## src/rtl/cpu_types_pkg.sv

```systemverilog
// rtl/cpu_types_pkg.sv - shared CPU pipeline types
package cpu_types_pkg;

    typedef enum logic [1:0] {
        EMPTY = 2'd0,
        HALF  = 2'd1,
        FULL  = 2'd2
    } skid_state_t;

endpackage

```

## src/rtl/pl_skid_reg.sv

```systemverilog
// rtl/pl_skid_reg.sv - two-entry pipeline skid register with flush
module pl_skid_reg
    import cpu_types_pkg::*;
#(
    parameter int                DATA_W    = 96,
    parameter logic [DATA_W-1:0] FLUSH_VAL = '0
) (
    input  logic              CLK,
    input  logic              nRST,
    input  logic              in_valid,
    input  logic [DATA_W-1:0] in_data,
    output logic              in_ready,
    output logic              out_valid,
    output logic [DATA_W-1:0] out_data,
    input  logic              out_ready,
    input  logic              flush,
    output logic              out_flushed,
    output logic [1:0]        occupancy
);

    skid_state_t       state_q, state_d;
    logic [DATA_W-1:0] main_q, main_d;
    logic [DATA_W-1:0] skid_q, skid_d;
    logic              flushed_q;
    logic              accept, drain;

    assign accept = in_valid && in_ready;
    assign drain  = out_valid && out_ready;

    always_ff @(posedge CLK or negedge nRST) begin
        if (!nRST) begin
            state_q   <= EMPTY;
            main_q    <= FLUSH_VAL;
            skid_q    <= FLUSH_VAL;
            flushed_q <= 1'b0;
        end else begin
            state_q   <= state_d;
            main_q    <= main_d;
            skid_q    <= skid_d;
            flushed_q <= flush;
        end
    end

    // Every path into EMPTY reloads FLUSH_VAL, so out_data can be main_q directly.
    always_comb begin
        state_d = state_q;
        main_d  = main_q;
        skid_d  = skid_q;
        if (flush) begin
            state_d = EMPTY;
            main_d  = FLUSH_VAL;
            skid_d  = FLUSH_VAL;
        end else begin
            case (state_q)
                EMPTY: begin
                    if (accept) begin
                        state_d = HALF;
                        main_d  = in_data;
                    end
                end
                HALF: begin
                    if (accept && drain) begin
                        main_d  = in_data;
                    end else if (accept) begin
                        state_d = FULL;
                        skid_d  = in_data;
                    end else if (drain) begin
                        state_d = EMPTY;
                        main_d  = FLUSH_VAL;
                    end
                end
                FULL: begin
                    if (drain) begin
                        state_d = HALF;
                        main_d  = skid_q;
                        skid_d  = FLUSH_VAL;
                    end
                end
                default: begin
                    state_d = EMPTY;
                    main_d  = FLUSH_VAL;
                    skid_d  = FLUSH_VAL;
                end
            endcase
        end
    end

    always_comb begin
        out_valid   = (state_q != EMPTY);
        in_ready    = (state_q != FULL);
        out_data    = main_q;
        out_flushed = flushed_q;
        case (state_q)
            HALF:    occupancy = 2'd1;
            FULL:    occupancy = 2'd2;
            default: occupancy = 2'd0;
        endcase
    end

endmodule

```

## config.mk

```make
export PLATFORM = asap7
export DESIGN_NAME = pl_skid_reg
export DESIGN_NICKNAME = d
export VERILOG_FILES = /design/src/rtl/cpu_types_pkg.sv /design/src/rtl/pl_skid_reg.sv
export SDC_FILE = /design/constraint.sdc
export NUM_CORES = 1
export LEC_CHECK = 0
export ABC_AREA = 1
export BUFFER_PORTS_ARGS = -buffer_cell BUFx2_ASAP7_75t_R
export CORE_MARGIN = 1.5
export CORE_UTILIZATION = 25
export CORNER = BC
export CTS_BUF_LIST = BUFx2_ASAP7_75t_R
export DETAILED_ROUTE_END_ITERATION = 8
export PLACE_DENSITY = 0.41
export REMOVE_ABC_BUFFERS = 1
export SKIP_CTS_REPAIR_TIMING = 1
export SLEW_MARGIN = 25
export SYNTH_ARGS = -nofsm -noshare
export SYNTH_HDL_FRONTEND = slang
export SYNTH_SLANG_ARGS = --single-unit
```

## constraint.sdc

```tcl
# times in ps, capacitances in fF
create_clock -name CLK -period 563 [get_ports CLK]
set_input_delay 28.15 -clock CLK [delete_from_list [all_inputs] [get_ports CLK]]
set_output_delay 28.15 -clock CLK [all_outputs]
set_load 5 [all_outputs]
```

Word-level counts from Yosys, hierarchy flattened
Index checks and enable logic that the tools add are counted.
{ "word_totals": {"regBits": 195, "in_bits": 101, "out_inout_bits": 101, "word_cells": 41} }
{ "classes": {"eq_ne": 11, "mux": 18, "reduce_logical": 8} }
{ "op_table": {"columns": ["cell", "n"], "rows": [
  ["2-to-1 mux 96 bit", 8],
  ["one-hot mux 96 bit (3 select lines)", 2],
  ["2-to-1 mux 2 bit", 6],
  ["!= test 3 bit (second input constant)", 4],
  ["!= test 4 bit (second input constant)", 3],
  ["AND reduction 4 bit", 3],
  ["one-hot mux 2 bit (3 select lines)", 1],
  ["!= test 2 bit (second input constant)", 2],
  ["one-hot mux 2 bit (2 select lines)", 1],
  ["logical AND 1 bit", 3],
  ["== test 2 x 1 -> 1 bit (second input constant)", 1],
  ["== test 2 bit (second input constant)", 1],
  ["logical NOT 2 bit", 1],
  ["nonzero test 2 bit", 1]
]} }

Depth between registers and ports, before layout
Gate-level depths: netlist of run 1.
{ "depth": {"word_depth": 7, "depth_mapped": 10, "ltp_nobuf": 7} }

Worst setup path after synthesis of run 1
Ideal clock, no wire load.
{ "synth_path": {"path_kind": "reg2reg", "start": "reg state_q[0]", "end": "reg skid_q[65]", "t_arrival_ps": 205.5, "t_required_ps": 548.0, "slack_ps": 342.5, "path_stages_with_launch": 10, "path_buffers": 3, "synth_period_minus_slack_ps": 220.5, "path_cell_list": "DFFASRHQNx1 INVx2 NOR2x1 BUFx3 NAND2x1 NAND2x2 BUFx3 BUFx3 OAI21x1 NAND2x1"} }
{ "synth_via": {"elab_chain_len": 5, "elab_cells_between_ends": 15, "classes_between": "eq/ne (7); mux (2); reduce/logical (6)"} }
{ "synth_lines": {"columns": ["element", "line_no", "text"], "rows": [
  ["start: declaration", "pl_skid_reg.sv:21", "skid_state_t state_q, state_d;"],
  ["start signal: assignment", "pl_skid_reg.sv:37", "state_q <= state_d;"],
  ["!= test 2 bit or nonzero test 2 bit (tied branches)", "pl_skid_reg.sv:90, pl_skid_reg.sv:89", null],
  ["logical AND 1 bit, on equally long branches", "pl_skid_reg.sv:27, pl_skid_reg.sv:28", null],
  ["logical AND 1 bit", "pl_skid_reg.sv:62", "if (accept && drain) begin"],
  ["!= test 3 bit (no line)", null, null],
  ["AND reduction 4 bit (no line)", null, null],
  ["end signal: assignment", "pl_skid_reg.sv:39", "skid_q <= skid_d;"],
  ["end: declaration", "pl_skid_reg.sv:23", "logic [DATA_W-1:0] skid_q, skid_d;"]
]} }
Parallel ways exist; a longest one is shown, timed or not.
A chain may end at the register's enable or synchronous reset.

Worst setup path after layout of run 1
{ "layout_path": {"start": "reg state_q[1]", "end": "reg main_q[70] (netlist: out_data[70])"} }
{ "layout_via": {"elab_chain_len": 6, "elab_cells_between_ends": 16, "classes_between": "eq/ne (7); mux (3); reduce/logical (6)"} }
{ "layout_lines": {"columns": ["element", "line_no", "text"], "rows": [
  ["!= test 2 bit or nonzero test 2 bit (tied branches)", "pl_skid_reg.sv:90, pl_skid_reg.sv:89", null],
  ["logical AND 1 bit, on equally long branches", "pl_skid_reg.sv:27, pl_skid_reg.sv:28", null],
  ["logical AND 1 bit", "pl_skid_reg.sv:62", null],
  ["2-to-1 mux 96 bit", "pl_skid_reg.sv:62", null],
  ["one-hot mux 96 bit (3 select lines)", "pl_skid_reg.sv:54", "case (state_q)"],
  ["2-to-1 mux 96 bit", "pl_skid_reg.sv:49", "if (flush) begin"],
  ["end signal: assignment", "pl_skid_reg.sv:38", "main_q <= main_d;"],
  ["end: declaration", "pl_skid_reg.sv:22", "logic [DATA_W-1:0] main_q, main_d;"]
]} }
Parallel ways exist; a longest one is shown, timed or not.

==> flow_summary.toml, run 1 <==
[global_route]
grt.overflow.total = 0
grt_max_degree = 81
grt_first_pass_wirelength_um = 7210
grtUsageTotal_pct = 6.86
first_global_vias = 11500

[pwr]
p_total_uw = 1740
ir_drop_v = 0.00163
leakagePower_uw = 0.106
power_density_nw_per_um2 = 7720

[synthesis]
syn_area_um2 = 172
ys.flop_type = "DFFASRHQNx1"
synth.most_common_cell = "NAND2x1"
synth.largest_area_cell = "DFFASRHQNx1"
seq_area_frac_synth_pct = 43.0
syn_inst = 1209
async_flop_share_pct = 100
yosys.area.top_type_share_pct = 43.0
synthTopCellsByCount = "200 x NAND2x1, 199 x INVx1, 196 x OAI21x1, 195 x DFFASRHQNx1, 100 x NAND3x1"
syn_area_per_cell_um2 = 0.142
synth.distinct_cells = 22
yosysWarnings = 1
ys_ff_latch = 195
synthTopCellsByArea = "DFFASRHQNx1 43%, OAI21x1 13%, NAND2x1 10%, NAND3x1 9.3%, AOI22x1 8.1%"

[layout]
fin_nets = 2005
area_growth_pct = 31.2
instances_no_fill = 2158
antenna_cells = 0
drive_gt1_share_pct = 33.0

[sta]
max_clock_freq_mhz = 2600
fin_crit_sh_pct = 68.3
clock_skew_ps = 6.20
worst_slew_pin_slew_ps = 249
hold-worst-slack_ps = -31.1
relSlewSlack_pct = 22.1
report.final.setup_viol = 0
tns_ps = 0
hold_viol = 71
drv_slew = 0
rsz0062_at_grt = "no"
fin_crit_ps = 385

[cts]
numClockSinks = 195
h-tree-depth = 4
clockRootBuffer = "BUFx2"
clk_latency_ps = 72
cts_tree = "built"
cts_made_buffers = 17
clkTransAtPathRegs_ps = 38
cts_buffer_depth = 2

[floorplanning]
io_pins = 202
core-area_um2 = 679
start_util_pct = 25.3
die_w_um = 29.2
dieArea_um2 = 854
die_height_um = 29.2
fp-row-count = 96

[worst_setup_path]
timing.critical_path.fanout_max = 41
arrival_ps = 443
endpoint_kind = "register"
crit_type = "register to register"
required_ps = 621
reg2reg_slack_ps = 178
cp-start-kind = "register"

[drt]
drcViolationCount = 0
m3_length_um = 2380
drt-total-wl_um = 4980
vias = 13700
m2_length_um = 2140
wl_m4_um = 278
drt-initial-drc-count = 175
routedWlPerCell_um = 2.31
antenna_left = 0
drtPass1Iterations = 4
viasPerCell = 6.36

[placed_design]
hpwlAfterDp_um = 3040
dpl.cell_count = 1764
routabilityCongestion = 0.530
numPortBuffers = 201

[outcome]
status = "complete, but fails checks"
failed_checks = "hold timing"

[job]
maxCapViolCount = 0

[worst_hold_path]
hold_class = "input port to async pin"
[cells by family after synthesis]
group,count (synthesis),synth area share [%]
compound gates,295,21.6
buf+inv,309,10.1
flops,195,43.0
other cells,1,0.0254
simple gates,409,25.3
[final cells by class]
type	count	area, um^2
Fill cell	3547	453
Multi-Input combinational cell	704	80.9
Sequential cell	195	73.9
Timing Repair Buffer	588	43.8
Inverter	203	8.97
Tie cell	195	8.53
Tap cell	241	7.03
Clock buffer	19	1.39
Clock inverter	13	1.05
[per-layer routing]
layer	GRT usage (%)	vias up
M1	-	5117
M2	16.1	7917
M3	13.0	541
M4	2.19	144
M5	2.39	2
M6	0	0
M7	0	-
[worst max-delay path: stages, from the launching register on]
cell and delay, ps:
DFFASRHQNx1 72, INVx2 20, NOR2x2 52, OAI21x1 39, NAND3x2 68, BUFx6f 43, OAI21x1 19, BUFx2 16
[final timing paths]
path                                              from                        to  depth (start not counted)
worst max-delay path            state_q[1]$_DFFE_PN0P_  out_data[70]$_DFFE_PN0P_                          7
worst min-delay path                              nRST  out_data[65]$_DFFE_PN0P_                          1
worst max register to register  state_q[1]$_DFFE_PN0P_  out_data[70]$_DFFE_PN0P_                          7
worst min register to register  skid_q[74]$_DFFE_PN0P_  out_data[74]$_DFFE_PN0P_                          3
max in group asynchronous                         nRST  out_data[31]$_DFFE_PN0P_                          2
min in group CLK                            in_data[0]   out_data[0]$_DFFE_PN0P_                          3
[sequential cells by signal (all words and copies together) (netlist names)]
name,cells
out_data,96
out_flushed,1
state_q,2
skid_q,96
[through the flow]
stage / utilization (%) / setup WS [ps] / cell area, um^2
after floorplan: - / -240 / 172
after global placement: 29.0 / 193 / 197
after detailed placement: 29.0 / 192 / 197
after CTS: 29.4 / 177 / 199
after global routing: 33.2 / 157 / 226
final: 33.2 / 178 / 226
[power by group]
| group | switching, uW | total (uW) | internal [uW] |
|---|---|---|---|
| registers | 30.2 | 530 | 500 |
| clock network | 203 | 265 | 61.6 |
| logic | 610 | 947 | 337 |
[placed cells by master (no fill, tap or decap), drive strengths merged]
| master | netlist | routed |
|---|---|---|
| BUF | 106 | 607 |
| TIEHI | 1 | 195 |
| NAND3 | 100 | 100 |
| AND2 | 1 | 1 |
| AND3 | 96 | 96 |
| AND4 | 1 | 1 |
| OA211 | 1 | 1 |
| NOR2 | 6 | 6 |
| OAI21 | 196 | 196 |
| DFFASRHQN | 195 | 195 |
| NOR3 | 2 | 2 |
| OR5 | 1 | 1 |
| NAND2 | 202 | 202 |
| AOI21 | 2 | 2 |
| AOI22 | 96 | 96 |
| INV | 203 | 216 |
Power figures use the tool's default switching activity.
==> run 2, diff against run 1 <==
- PLACE_DENSITY: 0.41 -> 0.43
- clock period: 563 -> 329 ps (I/O delays scaled with it)
==> run 2 against run 1 <==
  * The flow still finishes with violations (hold timing)
  * Sequential power rose by 71%
  * Design area rose by 2.1%
  * First-iteration DRC count rose by 33%
  * Non-clock buffer count rose by 49
  * Sequential cell count did not move
  * Sequential share of layout area fell by 0.67 points
  * Register-to-register slack got worse by 140 ps
==> flow_summary.toml, run 2 (synthesis results as in run 1) <==
[layout]
drive_gt1_share_pct = 34.7
antenna_cells = 0
area_growth_pct = 34.0
fin_nets = 2054
mostFrequentLayoutCells = "589 x BUFx2, 199 x INVx1, 199 x NAND2x1"
utilization_pct = 33.9
instances_no_fill = 2207
final_common_cell = "BUFx2"

[floorplanning]
dieArea_um2 = 854
die_height_um = 29.2
io_pins = 202
fp-row-count = 96
start_util_pct = 25.3
core-area_um2 = 679
die_w_um = 29.2

[global_route]
grtUsageTotal_pct = 6.64
first_global_vias = 11400
grt_first_pass_wirelength_um = 7010
grt.overflow.total = 0
grt_max_degree = 72

[placed_design]
routabilityCongestion = 0.525
dpl.cell_count = 1802
numPortBuffers = 201
hpwlAfterDp_um = 3200

[drt]
m2_length_um = 2090
drt-initial-drc-count = 233
drt-total-wl_um = 4890
wl_m4_um = 370
m3_length_um = 2300
viasPerCell = 6.28
routedWlPerCell_um = 2.22
drcViolationCount = 0
antenna_left = 0
vias = 13900
drtPass1Iterations = 3

[cts]
cts_made_buffers = 17
clk_latency_ps = 77
cts_buffer_depth = 2
clkTransAtPathRegs_ps = 41
cts_tree = "built"
h-tree-depth = 4
numClockSinks = 195
clockRootBuffer = "BUFx2"

[pwr]
ir_drop_v = 0.00281
p_seq_share_pct = 29.9
swShare_pct = 48.4
leakagePower_uw = 0.110
p_comb_share_pct = 54.5
pwr-share-clk_pct = 15.5
p_int_uw = 1560
power.switching_uw = 1460
power_density_nw_per_um2 = 13100

[worst_setup_path]
required_ps = 313
r2r_start = "state_q[0]$_DFFE_PN0P_"
crit_start = "state_q[1]$_DFFE_PN0P_"
cp-endpoint = "occupancy[0]"
reg2reg_depth = 9
timing.critical_path.fanout_max = 71
cp-start-kind = "register"
crit_chain = "INVx2, NOR2x2, BUFx3, BUFx2"
reg2reg_slack_ps = 41
slowest_stage = "DFFASRHQNx1"
arrival_ps = 290
cpPeakStageDelay_ps = 73
r2r-end = "out_data[7]$_DFFE_PN0P_"
endpoint_kind = "primary output"
crit_type = "register to primary output"

[sta]
relSlewSlack_pct = 46.1
report.final.setup_viol = 0
drv_slew = 0
fin_crit_ps = 306
max_clock_freq_mhz = 3270
hold-worst-slack_ps = -43.4
hold_viol = 119
clock_skew_ps = 7.93
fin_crit_sh_pct = 93.1
worst_slew_pin_slew_ps = 172

[worst_hold_path]
hold_class = "input port to register"

[outcome]
status = "complete, but fails checks"
failed_checks = "hold timing"

[job]
maxCapViolCount = 0
[run 2: how the worst min path moves through the flow]
stage	end	depth (start not counted)	start
after floorplan	out_data[0]$_DFFE_PN0P_	0	nRST
after global placement	out_flushed$_DFF_PN0_	1	flush
after detailed placement	out_flushed$_DFF_PN0_	1	flush
after CTS	out_flushed$_DFF_PN0_	1	flush
after global routing	out_data[28]$_DFFE_PN0P_	3	in_data[28]
final	out_data[28]$_DFFE_PN0P_	3	in_data[28]
[run 2: layout make-up]
type	count	area [um^2]
flip-flops and latches	195	73.9
clock buffers	18	1.31
clock inverters	14	1.49
fillers	3450	448
inverters	203	8.97
tie cells	195	8.53
multi-input cells	704	80.9
repair buffers	637	48.2
well taps	241	7.03
[run 2: metal layers]
metal | up-vias | part of all wire [%] | track usage, %
M7 | - | 0 | 0
M6 | 0 | 0 | 0
M5 | 0 | 2.6 | 1.71
M4 | 121 | 7.6 | 2.76
M3 | 594 | 47 | 12.4
M2 | 7930 | 43 | 15.7
M1 | 5215 | - | -
[run 2: power by group through the flow]
stage	combinational, uW	sequential, uW	clock (uW)
finish	1650	905	469
global route	1730	913	516
CTS	1430	906	488
detailed placement	1430	927	0
global placement	1420	927	0
floorplan	1210	923	0
[run 2: metrics by stage]
stage | worst slack (ps) | area [um^2] | power (uW) | setup TNS, ps
after floorplan | -474 | 172 | 2140 | -80859
after global placement | 74.9 | 200 | 2350 | 0
after detailed placement | 72.2 | 200 | 2350 | 0
after CTS | 8.84 | 203 | 2820 | 0
after global routing | -0.951 | 230 | 3160 | -0.951
final | 22.8 | 230 | 3020 | 0
[run 2: critical path, delay by kind of cell (launching register included)]
family	cells	cell delay, ps
buffers and inverters	3	116
flip-flops	1	73
AND/OR/NAND/NOR	1	14
==> run 3, diff against run 2 <==
- CORE_MARGIN: 1.5 -> 0.75
- CORE_UTILIZATION: 25 -> 54
- PLACE_DENSITY: 0.43 -> 0.79
==> run 3 against run 2 <==
  * Fmax decreased by 3.9%
  * The flow still finishes with violations (hold timing)
  * Utilization grew 38 points
  * Hold slack better by 3.2 ps
  * Global-route usage rose by 5.5 points
==> flow_summary.toml, run 3 (synthesis results as in run 1) <==
[cts]
cts_tree = "built"
numClockSinks = 195
cts_buffer_depth = 2
clkTransAtPathRegs_ps = 46
cts_made_buffers = 17
h-tree-depth = 4
clk_latency_ps = 69
clockRootBuffer = "BUFx2"

[drt]
viasPerCell = 6.92
routedWlPerCell_um = 1.98
wl_m4_um = 552
m2_length_um = 1280
drt-initial-drc-count = 338
m3_length_um = 2090
drcViolationCount = 0
antenna_left = 0
drt-total-wl_um = 4040
vias = 14100
drtPass1Iterations = 4

[job]
maxCapViolCount = 0

[layout]
fill_cells = 1421
drive_gt1_share_pct = 32.7
antenna_cells = 0
mostFrequentLayoutCells = "560 x BUFx2, 199 x INVx1, 199 x NAND2x1"
design_area_um2 = 224
multiInputGateArea_um2 = 80.9
fin_nets = 1996
seq_area_um2 = 73.9
final_common_cell = "BUFx2"
area_growth_pct = 30.2
utilization_pct = 71.6
instances_no_fill = 2038

[sta]
max_clock_freq_mhz = 3140
fin_crit_ps = 319
hold_viol = 41
clock_skew_ps = 8.32
fin_crit_sh_pct = 96.8
hold-worst-slack_ps = -40.2
relSlewSlack_pct = 31.9
drv_slew = 0
worst_slew_pin_slew_ps = 218
report.final.setup_viol = 0
rsz0062_at_grt = "no"

[global_route]
grt_max_degree = 101
grt.overflow.total = 0
grt_first_pass_wirelength_um = 5830
first_global_vias = 11600
grtUsageTotal_pct = 12.1

[floorplanning]
core-area_um2 = 313
die_height_um = 19.3
dieArea_um2 = 374
fp-row-count = 65
die_w_um = 19.3
io_pins = 202
start_util_pct = 55.0

[worst_setup_path]
endpoint_kind = "primary output"
timing.critical_path.fanout_max = 87
required_ps = 313
arrival_ps = 302
cp-start-kind = "register"
crit_type = "register to primary output"

[outcome]
failed_checks = "hold timing"
status = "complete, but fails checks"

[placed_design]
numPortBuffers = 201
hpwlAfterDp_um = 2370
dpl.cell_count = 1664
placed_area_um2 = 195
routabilityCongestion = 0.557

[pwr]
p_total_uw = 2990
ir_drop_v = 0.00389
power_density_nw_per_um2 = 13300
leakagePower_uw = 0.107

[worst_hold_path]
hold_class = "input port to register"
run 3: worst paths after layout:
path,startpoint,end,slack [ps],cells past startpoint
worst max-delay path,state_q[0]$_DFFE_PN0P_,in_ready,10,5
worst min-delay path,in_data[69],out_data[69]$_DFFE_PN0P_,-40,3
worst max register to register,state_q[0]$_DFFE_PN0P_,out_data[81]$_DFFE_PN0P_,39,7
worst min register to register,skid_q[27]$_DFFE_PN0P_,skid_q[27]$_DFFE_PN0P_,48,3
max in group asynchronous,nRST,skid_q[32]$_DFFE_PN0P_,259,5
min in group asynchronous,nRST,skid_q[31]$_DFFE_PN0P_,2,5
run 3: final cells by class:
type | count | share of cell area (%)
clock inverters | 14 | 1.11
well taps | 130 | 1.69
flip-flops and latches | 195 | 33.0
inverters | 203 | 4.00
multi-input cells | 704 | 36.2
clock buffers | 18 | 0.586
tie cells | 195 | 3.81
repair buffers | 579 | 19.6
run 3: worst max-delay path, cell delays in order (launching register included):
cell         delay (ps)
DFFASRHQNx1          71
INVx2                27
NOR2x2               17
BUFx8                46
INVx1                19
BUFx2                23
run 3: metrics by stage:
step | TNS (ps) | setup WS (ps)
after detailed placement | 0 | 74.1
after CTS | 0 | 12.1
after global routing | 0 | 0.830
after floorplan | -80859 | -474
after global placement | 0 | 78.2
final | 0 | 10.4
run 3: report_power, final:
part | switching, uW | internal, uW | leakage (uW)
sequential | 53.6 | 855 | 0.0205
combinational | 1030 | 568 | 0.0843
clock | 358 | 116 | 0.00192
total | 1450 | 1540 | 0.107
run 3: metal layers:
metal	vias up	share of wire, %	GRT usage [%]
M1	5099	-	-
M2	7637	32	28.8
M3	1242	52	24.7
M4	126	14	3.11
M5	0	2.7	2.80
M6	0	0	0
M7	-	0	0
